`config.mk`:
```
export PLATFORM = asap7
export DESIGN_NAME = id_ctrl_pipe
export DESIGN_NICKNAME = d
export VERILOG_FILES = /design/src/rtl/id_ctrl_pipe.sv
export SDC_FILE = /design/constraint.sdc
export NUM_CORES = 1
export LEC_CHECK = 0
export BUFFER_PORTS_ARGS = -buffer_cell BUFx2_ASAP7_75t_R
export CAP_MARGIN = 10
export CORE_ASPECT_RATIO = 2
export CORE_MARGIN = 1
export CORE_UTILIZATION = 45
export CORNER = BC
export CTS_CLUSTER_SIZE = 14
export DETAILED_ROUTE_END_ITERATION = 6
export PLACE_DENSITY = 0.72
export SLEW_MARGIN = 10
export SYNTH_ARGS = -nofsm -noshare
export SYNTH_HDL_FRONTEND = slang
export SYNTH_SLANG_ARGS = --single-unit
```
`constraint.sdc`:
```
# times in ps, capacitances in fF
create_clock -name clk -period 430 [get_ports clk]
set_input_delay 43 -clock clk [delete_from_list [all_inputs] [get_ports clk]]
set_output_delay 43 -clock clk [all_outputs]
set_load 0.5 [all_outputs]
```
`src/rtl/id_ctrl_pipe.sv`:
```
// rtl/id_ctrl_pipe.sv - RV32I decode stage with ID/EX register, load-use stall FSM and flush.
// Optional CSR decode is enabled by defining CSR_EN.
module id_ctrl_pipe #(
  parameter int STALL_CYC = 1
) (
  input  logic        clk,
  input  logic        rst_n,
  input  logic        in_valid,
  output logic        in_ready,
  input  logic [31:0] instruction,
  input  logic        flush,
  output logic        out_valid,
  input  logic        out_ready,
  output logic [6:0]  opcode,
  output logic [4:0]  rd,
  output logic [4:0]  rs1,
  output logic [4:0]  rs2,
  output logic [2:0]  funct3,
  output logic [6:0]  funct7,
  output logic        branch,
  output logic        mem_read,
  output logic        mem_to_reg,
  output logic        alu_src,
  output logic        reg_write,
  output logic [1:0]  mem_write,
  output logic        illegal
`ifdef CSR_EN
  ,
  output logic        csr_we,
  output logic [11:0] csr_addr
`endif
);

  localparam logic [6:0] OP_LUI    = 7'b0110111;
  localparam logic [6:0] OP_AUIPC  = 7'b0010111;
  localparam logic [6:0] OP_IMM    = 7'b0010011;
  localparam logic [6:0] OP_JAL    = 7'b1101111;
  localparam logic [6:0] OP_JALR   = 7'b1100111;
  localparam logic [6:0] OP_BRANCH = 7'b1100011;
  localparam logic [6:0] OP_LOAD   = 7'b0000011;
  localparam logic [6:0] OP_STORE  = 7'b0100011;
  localparam logic [6:0] OP_OP     = 7'b0110011;
  localparam logic [6:0] OP_SYSTEM = 7'b1110011;

  typedef struct packed {
    logic [6:0]  opcode;
    logic [4:0]  rd;
    logic [4:0]  rs1;
    logic [4:0]  rs2;
    logic [2:0]  funct3;
    logic [6:0]  funct7;
    logic        branch;
    logic        mem_read;
    logic        mem_to_reg;
    logic        alu_src;
    logic        reg_write;
    logic [1:0]  mem_write;
    logic        illegal;
`ifdef CSR_EN
    logic        csr_we;
    logic [11:0] csr_addr;
`endif
  } idex_t;

  typedef enum logic {RUN, STALL} state_t;

  idex_t  dec, q;
  logic   valid_q;
  state_t state, state_nxt;
  logic [1:0] cnt, cnt_nxt;
  logic   use_rs1, use_rs2, hazard, load_new, hold;

  always_comb begin
    dec = '0;
    dec.opcode = instruction[6:0];
    dec.rd     = instruction[11:7];
    dec.funct3 = instruction[14:12];
    dec.rs1    = instruction[19:15];
    dec.rs2    = instruction[24:20];
    dec.funct7 = instruction[31:25];
    case (instruction[6:0])
      OP_LUI, OP_AUIPC, OP_IMM: begin
        dec.alu_src   = 1'b1;
        dec.reg_write = 1'b1;
      end
      OP_JAL, OP_JALR: begin
        dec.branch    = 1'b1;
        dec.alu_src   = 1'b1;
        dec.reg_write = 1'b1;
      end
      OP_BRANCH: begin
        dec.branch  = 1'b1;
        dec.alu_src = 1'b1;
      end
      OP_LOAD: begin
        dec.mem_read   = 1'b1;
        dec.mem_to_reg = 1'b1;
        dec.alu_src    = 1'b1;
        dec.reg_write  = 1'b1;
      end
      OP_STORE: begin
        case (instruction[14:12])
          3'b000:  begin dec.alu_src = 1'b1; dec.mem_write = 2'd1; end
          3'b001:  begin dec.alu_src = 1'b1; dec.mem_write = 2'd2; end
          3'b010:  begin dec.alu_src = 1'b1; dec.mem_write = 2'd3; end
          default: dec.illegal = 1'b1;
        endcase
      end
      OP_OP: dec.reg_write = 1'b1;
      OP_SYSTEM: begin
`ifdef CSR_EN
        // read-only CSR forms (set/clear with x0 source) must not write the CSR
        if (instruction[14:12] == 3'b100) begin
          dec.illegal = 1'b1;
        end else if (instruction[14:12] != 3'b000) begin
          dec.reg_write = 1'b1;
          dec.csr_addr  = instruction[31:20];
          dec.csr_we    = !(instruction[13] && instruction[19:15] == 5'd0);
        end
`endif
      end
      default: dec.illegal = 1'b1;
    endcase
    if (dec.rd == 5'd0) dec.reg_write = 1'b0;
  end

  assign use_rs1 = !(instruction[6:0] inside {OP_LUI, OP_AUIPC, OP_JAL});
  assign use_rs2 = instruction[6:0] inside {OP_BRANCH, OP_STORE, OP_OP};
  assign hazard  = in_valid && valid_q && q.mem_read && (q.rd != 5'd0) &&
                   ((use_rs1 && q.rd == instruction[19:15]) ||
                    (use_rs2 && q.rd == instruction[24:20]));

  assign in_ready = rst_n && (state == RUN) && !hazard && !flush && (!valid_q || out_ready);
  assign load_new = in_valid && in_ready;
  assign hold     = valid_q && !out_ready && !flush;

  always_comb begin
    state_nxt = state;
    cnt_nxt   = cnt;
    if (flush) begin
      state_nxt = RUN;
      cnt_nxt   = 2'd0;
    end else begin
      case (state)
        RUN: begin
          // the hazard cycle itself is bubble 1, so only the remainder is counted here
          if (hazard && out_ready && STALL_CYC > 1) begin
            state_nxt = STALL;
            cnt_nxt   = 2'(STALL_CYC - 1);
          end
        end
        STALL: begin
          cnt_nxt = (cnt == 2'd0) ? 2'd0 : cnt - 2'd1;
          if (cnt <= 2'd1) state_nxt = RUN;
        end
        default: state_nxt = RUN;
      endcase
    end
  end

  always_ff @(posedge clk or negedge rst_n) begin
    if (!rst_n) begin
      state   <= RUN;
      cnt     <= 2'd0;
      valid_q <= 1'b0;
      q       <= '0;
    end else begin
      state <= state_nxt;
      cnt   <= cnt_nxt;
      if (load_new) begin
        valid_q <= 1'b1;
        q       <= dec;
      end else if (!hold) begin
        valid_q <= 1'b0;
        q       <= '0;
      end
    end
  end

  assign out_valid  = valid_q;
  assign opcode     = q.opcode;
  assign rd         = q.rd;
  assign rs1        = q.rs1;
  assign rs2        = q.rs2;
  assign funct3     = q.funct3;
  assign funct7     = q.funct7;
  assign branch     = q.branch;
  assign mem_read   = q.mem_read;
  assign mem_to_reg = q.mem_to_reg;
  assign alu_src    = q.alu_src;
  assign reg_write  = q.reg_write;
  assign mem_write  = q.mem_write;
  assign illegal    = q.illegal;
`ifdef CSR_EN
  assign csr_we     = q.csr_we;
  assign csr_addr   = q.csr_addr;
`endif

endmodule

```
==> load_flow_metrics.sql, run 1 <==
INSERT INTO impl_metrics (metric_group, metric, value, unit) VALUES
('status', 'status', 'completed', ''),
('run', 'drv_cap', '0', ''),
('clocking', 'cts.path.max_buffers', '2', ''),
('route', 'drt-vias-per-instance', '6.005', ''),
('critical_path', 'crit_path_end_kind', 'output port', ''),
('power_and_ir_drop', 'internal_power', '0.0001611', 'W'),
('synthesis', 'synth.cell_area', '31.42', 'µm²'),
('sta', 'finalWorstSetupSlack', '107.6', 'ps'),
('route', 'wire_length_on_m2', '218', 'µm'),
('critical_path', 'crit_family', 'simple AND/OR/NAND/NOR gates', ''),
('synthesis', 'yosysWarningCount', '1', ''),
('floorplan', 'coreArea', '67.71', 'µm²'),
('route', 'm3RoutedLength', '413', 'µm'),
('min_path', 'holdCritStartpoint', 'flush', ''),
('sta', 'setup_violations', '0', ''),
('sta', 'fin_setup_tns', '0', 'ps'),
('floorplan', 'chipHeight', '13.82', 'µm'),
('synthesis', 'synth_top_cell_area_share', '0.5188', ''),
('critical_path', 'worstPathMaxFanout', '36', ''),
('clocking', 'cts_hold_buf', '0', ''),
('critical_path', 'setup.worst_path.start', 'rd[3]', ''),
('clocking', 'post_cts_resized', '0', ''),
('layout', 'area_growth_syn_to_layout', '31.28', '%'),
('clocking', 'cts_inserted_buffers', '5', ''),
('sta', 'timing.fmax', '3102', 'MHz'),
('place', 'placed_cell_area', '40.36', 'µm²'),
('clocking', 'worstSkewPairLatency', '42', 'ps'),
('route', 'detail_route.iter0.violations', '73', ''),
('sta', 'report.final.slew_viol_count', '0', ''),
('min_path', 'min_path_type', 'input pin to register', ''),
('critical_path', 'timing.critical_path.cells', 'AND5x1 -> OR4x1 -> OR3x1 -> OA33x2 -> AND3x1 -> BUFx2', ''),
('layout', 'n_antenna_cell', '0', ''),
('sta', 'hold_viol', '0', ''),
('synthesis', 'synth_largest_area_cell', 'DFFASRHQNx1', ''),
('sta', 'tightest_hold_margin', '7.816', 'ps'),
('clocking', 'post_cts_setup_buffers', '0', ''),
('power_and_ir_drop', 'p_leak', '18.41', 'nW'),
('critical_path', 'cp_num_buf_inv', '1', ''),
('synthesis', 'top_post_synthesis_cells_by_area', 'DFFASRHQNx1 (52%), AO32x1 (14%), INVx1 (7.4%), XOR2x2 (3.1%), XNOR2x2 (2.6%)', ''),
('power_and_ir_drop', 'p_switching', '0.00007310', 'W'),
('global_route', 'grt_first_pass_wirelength', '1158', 'µm'),
('sta', 'final.period_utilization', '0.7497', ''),
('power_and_ir_drop', 'p_per_area', '5677', 'mW/mm²'),
('clocking', 'clock-sinks', '43', ''),
('critical_path', 'setup.worst_path.start_class', 'register', ''),
('synthesis', 'synth.ff_latch_count', '43', ''),
('synthesis', 'post_synth_num_cell_types', '25', ''),
('layout', 'final_layout_size_suffix_gt1_frac', '0.3222', ''),
('place', 'gp_congestion', '0.5318', ''),
('place', 'numPortBuffers', '78', ''),
('critical_path', 'worst_ep_arrival_time', '279', 'ps'),
('layout', 'instances_no_fill', '415', ''),
('sta', 'finClkSkew', '1.885', 'ps'),
('route', 'post_drt_wl_per_cell', '1.788', 'µm'),
('global_route', 'via_count_of_the_first_global_routing_pass', '2442', ''),
('route', 'drt_first_pass_iters', '3', ''),
('synthesis', 'post_synth.cell_area_avg', '0.1475', 'µm²'),
('route', 'drcViolationCount', '0', ''),
('synthesis', 'seq_area_frac_synth', '0.5188', ''),
('power_and_ir_drop', 'combPwrFrac', '0.188', ''),
('place', 'dpl.cell_count', '407', ''),
('floorplan', 'width_of_the_die', '7.908', 'µm'),
('floorplan', 'design.die.area', '109.3', 'µm²'),
('sta', 'tightest_slew', '176.8', 'ps'),
('global_route', 'grt.overflow.total', '0', ''),
('floorplan', 'starting_density_of_the_core', '0.4640', ''),
('layout', 'fillCellCount', '368', ''),
('layout', 'final_common_cell', 'BUFx2', ''),
('sta', 'post-route-min-period', '322.4', 'ps'),
('power_and_ir_drop', 'peakVddDrop', '4.367', 'mV'),
('power_and_ir_drop', 'power_frac_clock', '0.414', '');
power groups by stage:
stage | Clock [W] | Sequential [W] | Combinational (W)
after global placement | 0 | 0.0000958 | 0.0000437
after global routing | 0.000102 | 0.0000933 | 0.0000464
after floorplan | 0 | 0.0000955 | 0.0000244
after CTS | 0.0000981 | 0.0000933 | 0.0000440
final | 0.0000969 | 0.0000932 | 0.0000441
after detailed placement | 0 | 0.0000959 | 0.0000439
final cells by class:
type	instances	area, µm²	area share
flip-flops and latches	43	16.30	0.3952
inverters	53	2.318	0.05620
repair buffers	79	5.774	0.1400
well taps	86	2.508	0.06080
multi-input cells	103	11.58	0.2807
tie cells	43	1.881	0.04560
clock buffers	8	0.8894	0.02156
final timing paths:
kind | end | slack [ps] | cells after the start
max | in_ready | 108 | 6
min | cnt[0] | 8 | 2
max reg2reg | opcode[0] | 193 | 5
min reg2reg | rs2[2] | 46 | 2
max in group asynchronous | out_valid | 378 | 2
min in group asynchronous | cnt[0] | 29 | 2
cells by family (layout without fill, tap and decap cells):
family,count (synthesis),after routing,synth area share
simple gates,43,43,0.1341
compound gates,49,49,0.1782
flops,43,43,0.5188
buf+inv,66,140,0.1114
other cells,1,43,0.001392
xor+xnor,11,11,0.05615
layer usage:
layer  part of all wire  global-route usage  vias up
M1                    -                   -      936
M4                0.092             0.03277       51
M5                0.055             0.03731        0
M7                    0                   0        -
M3                 0.56              0.1902      175
M6                    0                   0        0
M2                 0.29              0.1565     1330
flip-flops by register name (all words and copies together), names as in the netlist:
name and flops:
funct7 7, opcode 7, rd 5, rs1 5, rs2 5, funct3 3, cnt 2, mem_write 2
alu_src 1, branch 1, illegal 1, mem_read 1, out_valid 1, reg_write 1, state 1
synthesized netlist by cell type:
cell / n
DFFASRHQNx1: 43
BUFx6f: 3
AND2x2: 1
AO22x1: 2
AND4x1: 3
AO32x1: 37
OR4x1: 6
OR2x2: 5
NOR2x1: 4
NAND2x1: 5
AOI21x1: 2
AO21x1: 6
OA211x2: 1
BUFx3: 1
AND5x1: 2
OR3x1: 4
TIEHIx1: 1
XOR2x2: 6
OR5x1: 4
XNOR2x2: 5
BUFx2: 9
NAND3x1: 2
AND3x1: 7
OA33x2: 1
INVx1: 53
stage by stage:
stage               power [W]    util
finish              0.0002342  0.6092
global route        0.0002417  0.6092
global placement    0.0001395  0.5960
detailed placement  0.0001397  0.5960
CTS                 0.0002354  0.6092
floorplan           0.0001199       -
Power figures use the tool's default switching activity.
==> run 2, diff against run 1 <==
Settings changed: ABC_AREA from default to 1, PLACE_DENSITY 0.72 to 0.71.
Clock period 430 ps to 325 ps, I/O delays scaled along.
==> run 2 against run 1 <==
  * Power rose by 37%
  * Clock power up 31%
  * Clock skew is 0.31 ps higher
  * Area after synthesis up 16%
  * Cell area increased by 15%
  * Combinational power increased by 61%
  * Flip-flop and latch count stayed put
  * Sequential power increased by 32%
  * Synthesized cell count up 31%
  * Non-clock buffer count grew 11
  * Highest routed layer unchanged
==> load_flow_metrics.sql, run 2 <==
INSERT INTO impl_metrics (metric_group, metric, value, unit) VALUES
('critical_path', 'critPathKind', 'register to register', ''),
('floorplan', 'io-pin-count', '79', ''),
('sta', 'tightest_slew', '162.5', 'ps'),
('layout', 'post_route_cell_area', '47.43', 'µm²'),
('layout', 'area_growth_syn_to_layout', '30.33', '%'),
('route', 'drt_first_pass_iters', '2', ''),
('synthesis', 'synth.ff_latch_count', '43', ''),
('critical_path', 'worstPathMaxFanout', '21', ''),
('power_and_ir_drop', 'internal_power', '0.0002154', 'W'),
('floorplan', 'rows', '46', ''),
('min_path', 'min_path_cells', '3', ''),
('layout', 'n_antenna_cell', '0', ''),
('sta', 'post-route-min-period', '231.3', 'ps'),
('power_and_ir_drop', 'seq_pwr_share', '0.383', ''),
('sta', 'finClkSkew', '2.192', 'ps'),
('critical_path', 'worst_ep_arrival_time', '260', 'ps'),
('power_and_ir_drop', 'p_leak', '22.19', 'nW'),
('synthesis', 'most_used_flip_flop_cell_after_synthesis', 'DFFASRHQNx1', ''),
('synthesis', 'post_synth_num_cell_types', '25', ''),
('route', 'routed_wirelength', '709', 'µm'),
('critical_path', 'cp.depth', '7', ''),
('sta', 'fin_setup_tns', '0', 'ps'),
('layout', 'final_common_cell', 'BUFx2', ''),
('sta', 'timing.fmax', '4324', 'MHz'),
('layout', 'mostFrequentLayoutCells', 'BUFx2 (90), INVx1 (77), NAND2x1 (50)', ''),
('sta', 'setup_violations', '0', ''),
('status', 'status', 'completed', ''),
('critical_path', 'setup.worst_path.start_class', 'register', ''),
('floorplan', 'coreArea', '78.47', 'µm²'),
('clocking', 'clock-sinks', '43', ''),
('sta', 'grt_setup_unrepaired', 'false', ''),
('sta', 'report.final.slew_viol_count', '0', ''),
('global_route', 'via_count_of_the_first_global_routing_pass', '2554', ''),
('synthesis', 'post_synth.cell_area_avg', '0.1309', 'µm²'),
('global_route', 'grt_first_pass_wirelength', '1145', 'µm'),
('critical_path', 'worst_path_most_repeated_cell', 'OAI21x1', ''),
('power_and_ir_drop', 'power.share.switching', '0.3293', ''),
('floorplan', 'starting_density_of_the_core', '0.4638', ''),
('layout', 'layout.nets', '444', ''),
('synthesis', 'synth_largest_area_cell', 'DFFASRHQNx1', ''),
('floorplan', 'width_of_the_die', '8.358', 'µm'),
('route', 'drt-vias-per-instance', '5.024', ''),
('power_and_ir_drop', 'p_per_area', '6773', 'mW/mm²'),
('clocking', 'htree_depth', '2', ''),
('critical_path', 'cp_num_buf_inv', '2', ''),
('place', 'numPortBuffers', '78', ''),
('power_and_ir_drop', 'peakVddDrop', '2.376', 'mV'),
('floorplan', 'design.die.area', '123.0', 'µm²'),
('clocking', 'post_cts_resized', '0', ''),
('min_path', 'min_path_type', 'input pin to register', ''),
('clocking', 'cts_inserted_buffers', '5', ''),
('clocking', 'cts.path.max_buffers', '2', ''),
('synthesis', 'seq_area_frac_synth', '0.4479', ''),
('sta', 'final.period_utilization', '0.7116', ''),
('place', 'placed_cell_area', '45.81', 'µm²'),
('synthesis', 'synth_top_cell_area_share', '0.4479', ''),
('place', 'hpwlAfterDp', '559.2', 'µm'),
('critical_path', 'crit_path_end_kind', 'register', ''),
('route', 'post_drt_wl_per_cell', '1.418', 'µm'),
('critical_path', 'cp_slowest_cell', 'DFFASRHQNx1', ''),
('synthesis', 'synth.cell_area', '36.39', 'µm²'),
('clocking', 'clk_transition_reported_paths', '18', 'ps'),
('power_and_ir_drop', 'combPwrFrac', '0.221', ''),
('run', 'drv_cap', '0', ''),
('synthesis', 'synth-async-reset-ratio', '1.000', ''),
('floorplan', 'chipHeight', '14.72', 'µm'),
('sta', 'relSlewSlack', '0.4923', ''),
('synthesis', 'top_post_synthesis_cells_by_area', 'DFFASRHQNx1 (45%), OAI21x1 (14%), NAND2x1 (12%), INVx1 (9.3%), XOR2x2 (3.5%)', ''),
('place', 'gp_congestion', '0.5420', ''),
('power_and_ir_drop', 'power_frac_clock', '0.396', ''),
('critical_path', 'timing.critical_path.cells', 'INVx1 -> OR4x2 -> OA21x2 -> OAI21x1 -> NAND3x2 -> BUFx6f -> OAI21x1', ''),
('clocking', 'post_cts_setup_buffers', '0', ''),
('clocking', 'tritoncts_clock_tree', 'done', ''),
('power_and_ir_drop', 'p_switching', '0.0001058', 'W'),
('clocking', 'root_buffer_cell', 'BUFx4', ''),
('synthesis', 'netlist_top_cells_count', 'INVx1 (77), NAND2x1 (50), OAI21x1 (44), DFFASRHQNx1 (43), NOR2x1 (9)', ''),
('route', 'drcViolationCount', '0', ''),
('power_and_ir_drop', 'finalPower', '0.0003213', 'W'),
('clocking', 'worstSkewPairLatency', '42', 'ps'),
('critical_path', 'reg2reg_path_depth', '7', ''),
('route', 'detail_route.iter0.violations', '22', ''),
('synthesis', 'synth_most_common_cell', 'INVx1', ''),
('critical_path', 'crit_path_max_incr_delay', '50', 'ps'),
('global_route', 'grt.overflow.total', '0', ''),
('route', 'route.antenna.remaining_nets', '0', ''),
('synthesis', 'yosysWarningCount', '1', ''),
('critical_path', 'crit_family', 'simple AND/OR/NAND/NOR gates', ''),
('critical_path', 'worst_ep_required_time', '354', 'ps'),
('layout', 'final_layout_size_suffix_gt1_frac', '0.2990', ''),
('global_route', 'grt_use_total', '0.07585', ''),
('synthesis', 'synthCells', '278', ''),
('route', 'routed-via-count', '2512', ''),
('sta', 'hold_viol', '0', ''),
('global_route', 'grt_max_degree', '44', '');
run 2: layout make-up:
cell class	count	area [µm²]
Fill cell	475	31.04
Sequential cell	43	16.30
Multi-Input combinational cell	144	15.48
Timing Repair Buffer	90	6.648
Inverter	80	3.543
Tap cell	92	2.683
Tie cell	43	1.881
Clock buffer	8	0.8894
run 2: kinds of logic (layout without fill, tap and decap cells):
group,Yosys count,after routing,share of synthesized area
xor+xnor,10,10,0.04407
simple gates,83,83,0.2224
compound gates,51,51,0.1591
buf+inv,90,178,0.1254
other cells,1,43,0.001202
flops,43,43,0.4479
run 2: timing repair:
| action | 4_1_cts | 5_1_grt |
|---|---|---|
| hold buffers | 8 | 2 |
| endpoints found under the hold margin | 8 | 2 |
| endpoints found under the setup margin | 0 | 0 |
run 2: path summary, 6_finish.rpt:
| check | endpoint | startpoint | slack (ps) |
|---|---|---|---|
| worst min-delay path | rd[2] | instruction[9] | 1 |
| worst max-delay path | mem_write[0] | rd[3] | 94 |
| min in group asynchronous | rs1[2] | rst_n | 15 |
| worst max register to register | mem_write[0] | rd[3] | 94 |
| max in group asynchronous | funct7[6] | rst_n | 286 |
| worst min register to register | state | cnt[1] | 48 |
run 2: through the flow:
| step | cells | hold slack (ps) | setup WS (ps) | utilization |
|---|---|---|---|---|
| 6_report | 500 | 1.214 | 93.74 | 0.6044 |
| 5_1_grt | 500 | 0.4004 | 86.37 | 0.6044 |
| 4_1_cts | 498 | 0.008084 | 92.58 | 0.6026 |
| 3_5_place_dp | 482 | 43.25 | 92.02 | 0.5838 |
| 3_3_place_gp | 482 | 42.64 | 93.68 | 0.5838 |
| 2_1_floorplan | 320 | 15.60 | 149.5 | - |
run 2: layer usage:
layer	wire length (µm)	track usage	vias to the layer above	part of all wire
M1	-	-	1029	-
M2	213	0.1286	1311	0.30
M3	380	0.1696	121	0.54
M4	54	0.02754	51	0.076
M5	60	0.04354	0	0.085
M6	0	0	0	0
M7	0	0	-	0
run 2: power groups by stage:
stage | Clock, W | Combinational [W] | Sequential [W]
after global routing | 0.000135 | 0.0000748 | 0.000123
after global placement | 0 | 0.0000682 | 0.000127
final | 0.000127 | 0.0000708 | 0.000123
after detailed placement | 0 | 0.0000685 | 0.000127
after CTS | 0.000130 | 0.0000708 | 0.000123
after floorplan | 0 | 0.0000436 | 0.000126
run 2: tightest hold or removal path: stages:
cell	delay (ps)
BUFx2	10
INVx1	7
OAI21x1	6
==> run 3, diff against run 2 <==
Settings changed: ABC_AREA 1 to 0, PLACE_DENSITY 0.71 to 0.75.
Clock period 325 ps to 210 ps, I/O delays scaled along.
==> run 3 against run 2 <==
  * The flow now finishes with violations (negative setup slack)
  * First-iteration DRC count grew 77%
  * Power grew 55%
  * Final cell count shrank 6.6%
  * Count of clock-buffer cells in the layout shrank 1
  * Largest power group unchanged
==> load_flow_metrics.sql, run 3 (synthesized netlist as in run 1, its figures left out) <==
INSERT INTO impl_metrics (metric_group, metric, value, unit) VALUES
('status', 'status', 'finished, violations left', ''),
('status', 'violations_in_the_final_reports', 'negative setup slack', ''),
('route', 'routed-via-count', '2761', ''),
('global_route', 'via_count_of_the_first_global_routing_pass', '2792', ''),
('critical_path', 'critPathKind', 'register to output port', ''),
('route', 'post_drt_wl_per_cell', '1.717', 'µm'),
('layout', 'final_common_cell', 'BUFx2', ''),
('route', 'drt-vias-per-instance', '5.912', ''),
('place', 'numPortBuffers', '78', ''),
('clocking', 'worstSkewPairLatency', '43', 'ps'),
('floorplan', 'starting_density_of_the_core', '0.4640', ''),
('clocking', 'htree_depth', '2', ''),
('global_route', 'gr-usage-m2', '0.1489', ''),
('sta', 'relSlewSlack', '0.6643', ''),
('route', 'detail_route.iter0.violations', '39', ''),
('clocking', 'clk_transition_reported_paths', '18', 'ps'),
('clocking', 'tritoncts_clock_tree', 'done', ''),
('route', 'drt_first_pass_iters', '4', ''),
('route', 'wire_length_on_m2', '210', 'µm'),
('route', 'route.antenna.remaining_nets', '0', ''),
('power_and_ir_drop', 'p_per_area', '10840', 'mW/mm²'),
('route', 'drcViolationCount', '0', ''),
('layout', 'n_antenna_cell', '0', ''),
('clocking', 'cts.path.max_buffers', '2', ''),
('global_route', 'grt_first_pass_wirelength', '1248', 'µm'),
('route', 'routed_wirelength', '802', 'µm'),
('floorplan', 'io-pin-count', '79', ''),
('route', 'm3RoutedLength', '456', 'µm'),
('sta', 'timing.fmax', '4106', 'MHz'),
('layout', 'layout.nets', '417', ''),
('sta', 'tightest_slew', '107.4', 'ps'),
('clocking', 'clock-sinks', '43', ''),
('place', 'placed_cell_area', '41.44', 'µm²'),
('global_route', 'grt_max_degree', '44', ''),
('global_route', 'grt.overflow.total', '0', ''),
('sta', 'finalWorstSetupSlack', '-33.53', 'ps'),
('global_route', 'grtUsagem4', '0.03395', ''),
('layout', 'area_growth_syn_to_layout', '46.31', '%'),
('layout', 'final_util', '0.6789', ''),
('floorplan', 'chipHeight', '13.82', 'µm'),
('floorplan', 'rows', '43', ''),
('layout', 'mostFrequentLayoutCells', 'BUFx2 (112), INVx1 (53), DFFASRHQNx1 (43), TIEHIx1 (43), AO32x1 (37)', ''),
('layout', 'post_route_cell_area', '45.97', 'µm²'),
('sta', 'report.final.slew_viol_count', '0', ''),
('global_route', 'grt_use_total', '0.09239', ''),
('sta', 'hold_viol', '0', ''),
('clocking', 'cts_inserted_buffers', '5', ''),
('sta', 'finClkSkew', '2.745', 'ps'),
('place', 'hpwlAfterDp', '599.6', 'µm'),
('clocking', 'root_buffer_cell', 'BUFx4', ''),
('layout', 'final_layout_size_suffix_gt1_frac', '0.4147', ''),
('global_route', 'busiest_layer', 'M3', ''),
('floorplan', 'width_of_the_die', '7.908', 'µm'),
('sta', 'post-route-min-period', '243.5', 'ps'),
('sta', 'grt_setup_unrepaired', 'true', ''),
('place', 'gp_congestion', '0.5291', ''),
('power_and_ir_drop', 'p_leak', '24.01', 'nW'),
('critical_path', 'setup.worst_path.start_class', 'register', ''),
('critical_path', 'worst_ep_arrival_time', '223', 'ps'),
('global_route', 'grt_use_m3', '0.2120', ''),
('route', 'wl_m4', '77', 'µm'),
('min_path', 'min_path_type', 'input pin to register', ''),
('floorplan', 'coreArea', '67.71', 'µm²'),
('run', 'drv_cap', '0', ''),
('critical_path', 'worst_ep_required_time', '189', 'ps'),
('sta', 'final.period_utilization', '1.160', ''),
('sta', 'setup_violations', '36', ''),
('floorplan', 'design.die.area', '109.3', 'µm²'),
('critical_path', 'worstPathMaxFanout', '3', ''),
('power_and_ir_drop', 'peakVddDrop', '7.653', 'mV'),
('critical_path', 'crit_path_end_kind', 'output port', '');
-- run 3: stage by stage --
step	std cells	setup TNS [ps]	setup slack (ps)	hold slack, ps	total power (W)
2_1_floorplan	255	-4.044	-4.044	4.097	0.0002455
3_3_place_gp	418	0	4.452	32.22	0.0002883
3_5_place_dp	418	0	2.692	32.98	0.0002888
4_1_cts	462	-118.7	-33.78	0.4693	0.0004994
5_1_grt	467	-619.3	-39.18	0.07854	0.0005132
6_report	467	-455.7	-33.53	1.929	0.0004985
-- run 3: worst max-delay path: stages (launching register included) --
cell and delay, ps:
DFFASRHQNx1 47, BUFx3 17, XNOR2x2 25, OR3x1 20, AO21x1 16, OA33x2 26
AND3x1 14, BUFx3 13
-- run 3: final cells by class --
type / instances / area (µm²)
clock buffer: 7 / 0.8165
clock inverter: 1 / 0.08748
fill: 372 / 21.74
inverter: 53 / 2.318
multi-input combinational: 103 / 11.58
sequential: 43 / 16.30
tap: 86 / 2.508
tie: 43 / 1.881
timing repair buffer: 131 / 10.48
-- run 3: repair_timing --
action	in CTS	in global routing
hold buffers	32	2
endpoints found under the hold margin	32	4
gates cloned	1	2
endpoints found under the setup margin	10	36
gates resized for setup	6	12
pin swaps	3	29
setup buffers	3	1
-- run 3: where the power goes --
group | internal (W) | switching (W) | total (W)
logic | 0.0000546 | 0.0000539 | 0.000109
clock network | 0.0000982 | 0.000102 | 0.000200
registers | 0.000187 | 0.00000291 | 0.000190
-- run 3: path summary, 6_finish.rpt --
check,startpoint,end,slack [ps],depth (start not counted)
min in group asynchronous,rst_n,rd[3],12,3
setup / recovery,rd[1],in_ready,-34,7
hold / removal,instruction[4],opcode[4],2,2
max in group asynchronous,rst_n,funct7[0],167,3
hold reg to reg,rs2[3],rs2[3],46,2
setup reg to reg,rd[1],opcode[4],-16,9
-- run 3: metal layers --
| layer | part of all wire | vias to the layer above |
|---|---|---|
| M7 | 0 | - |
| M6 | 0 | 0 |
| M5 | 0.070 | 0 |
| M4 | 0.096 | 61 |
| M3 | 0.57 | 184 |
| M2 | 0.26 | 1476 |
| M1 | - | 1040 |
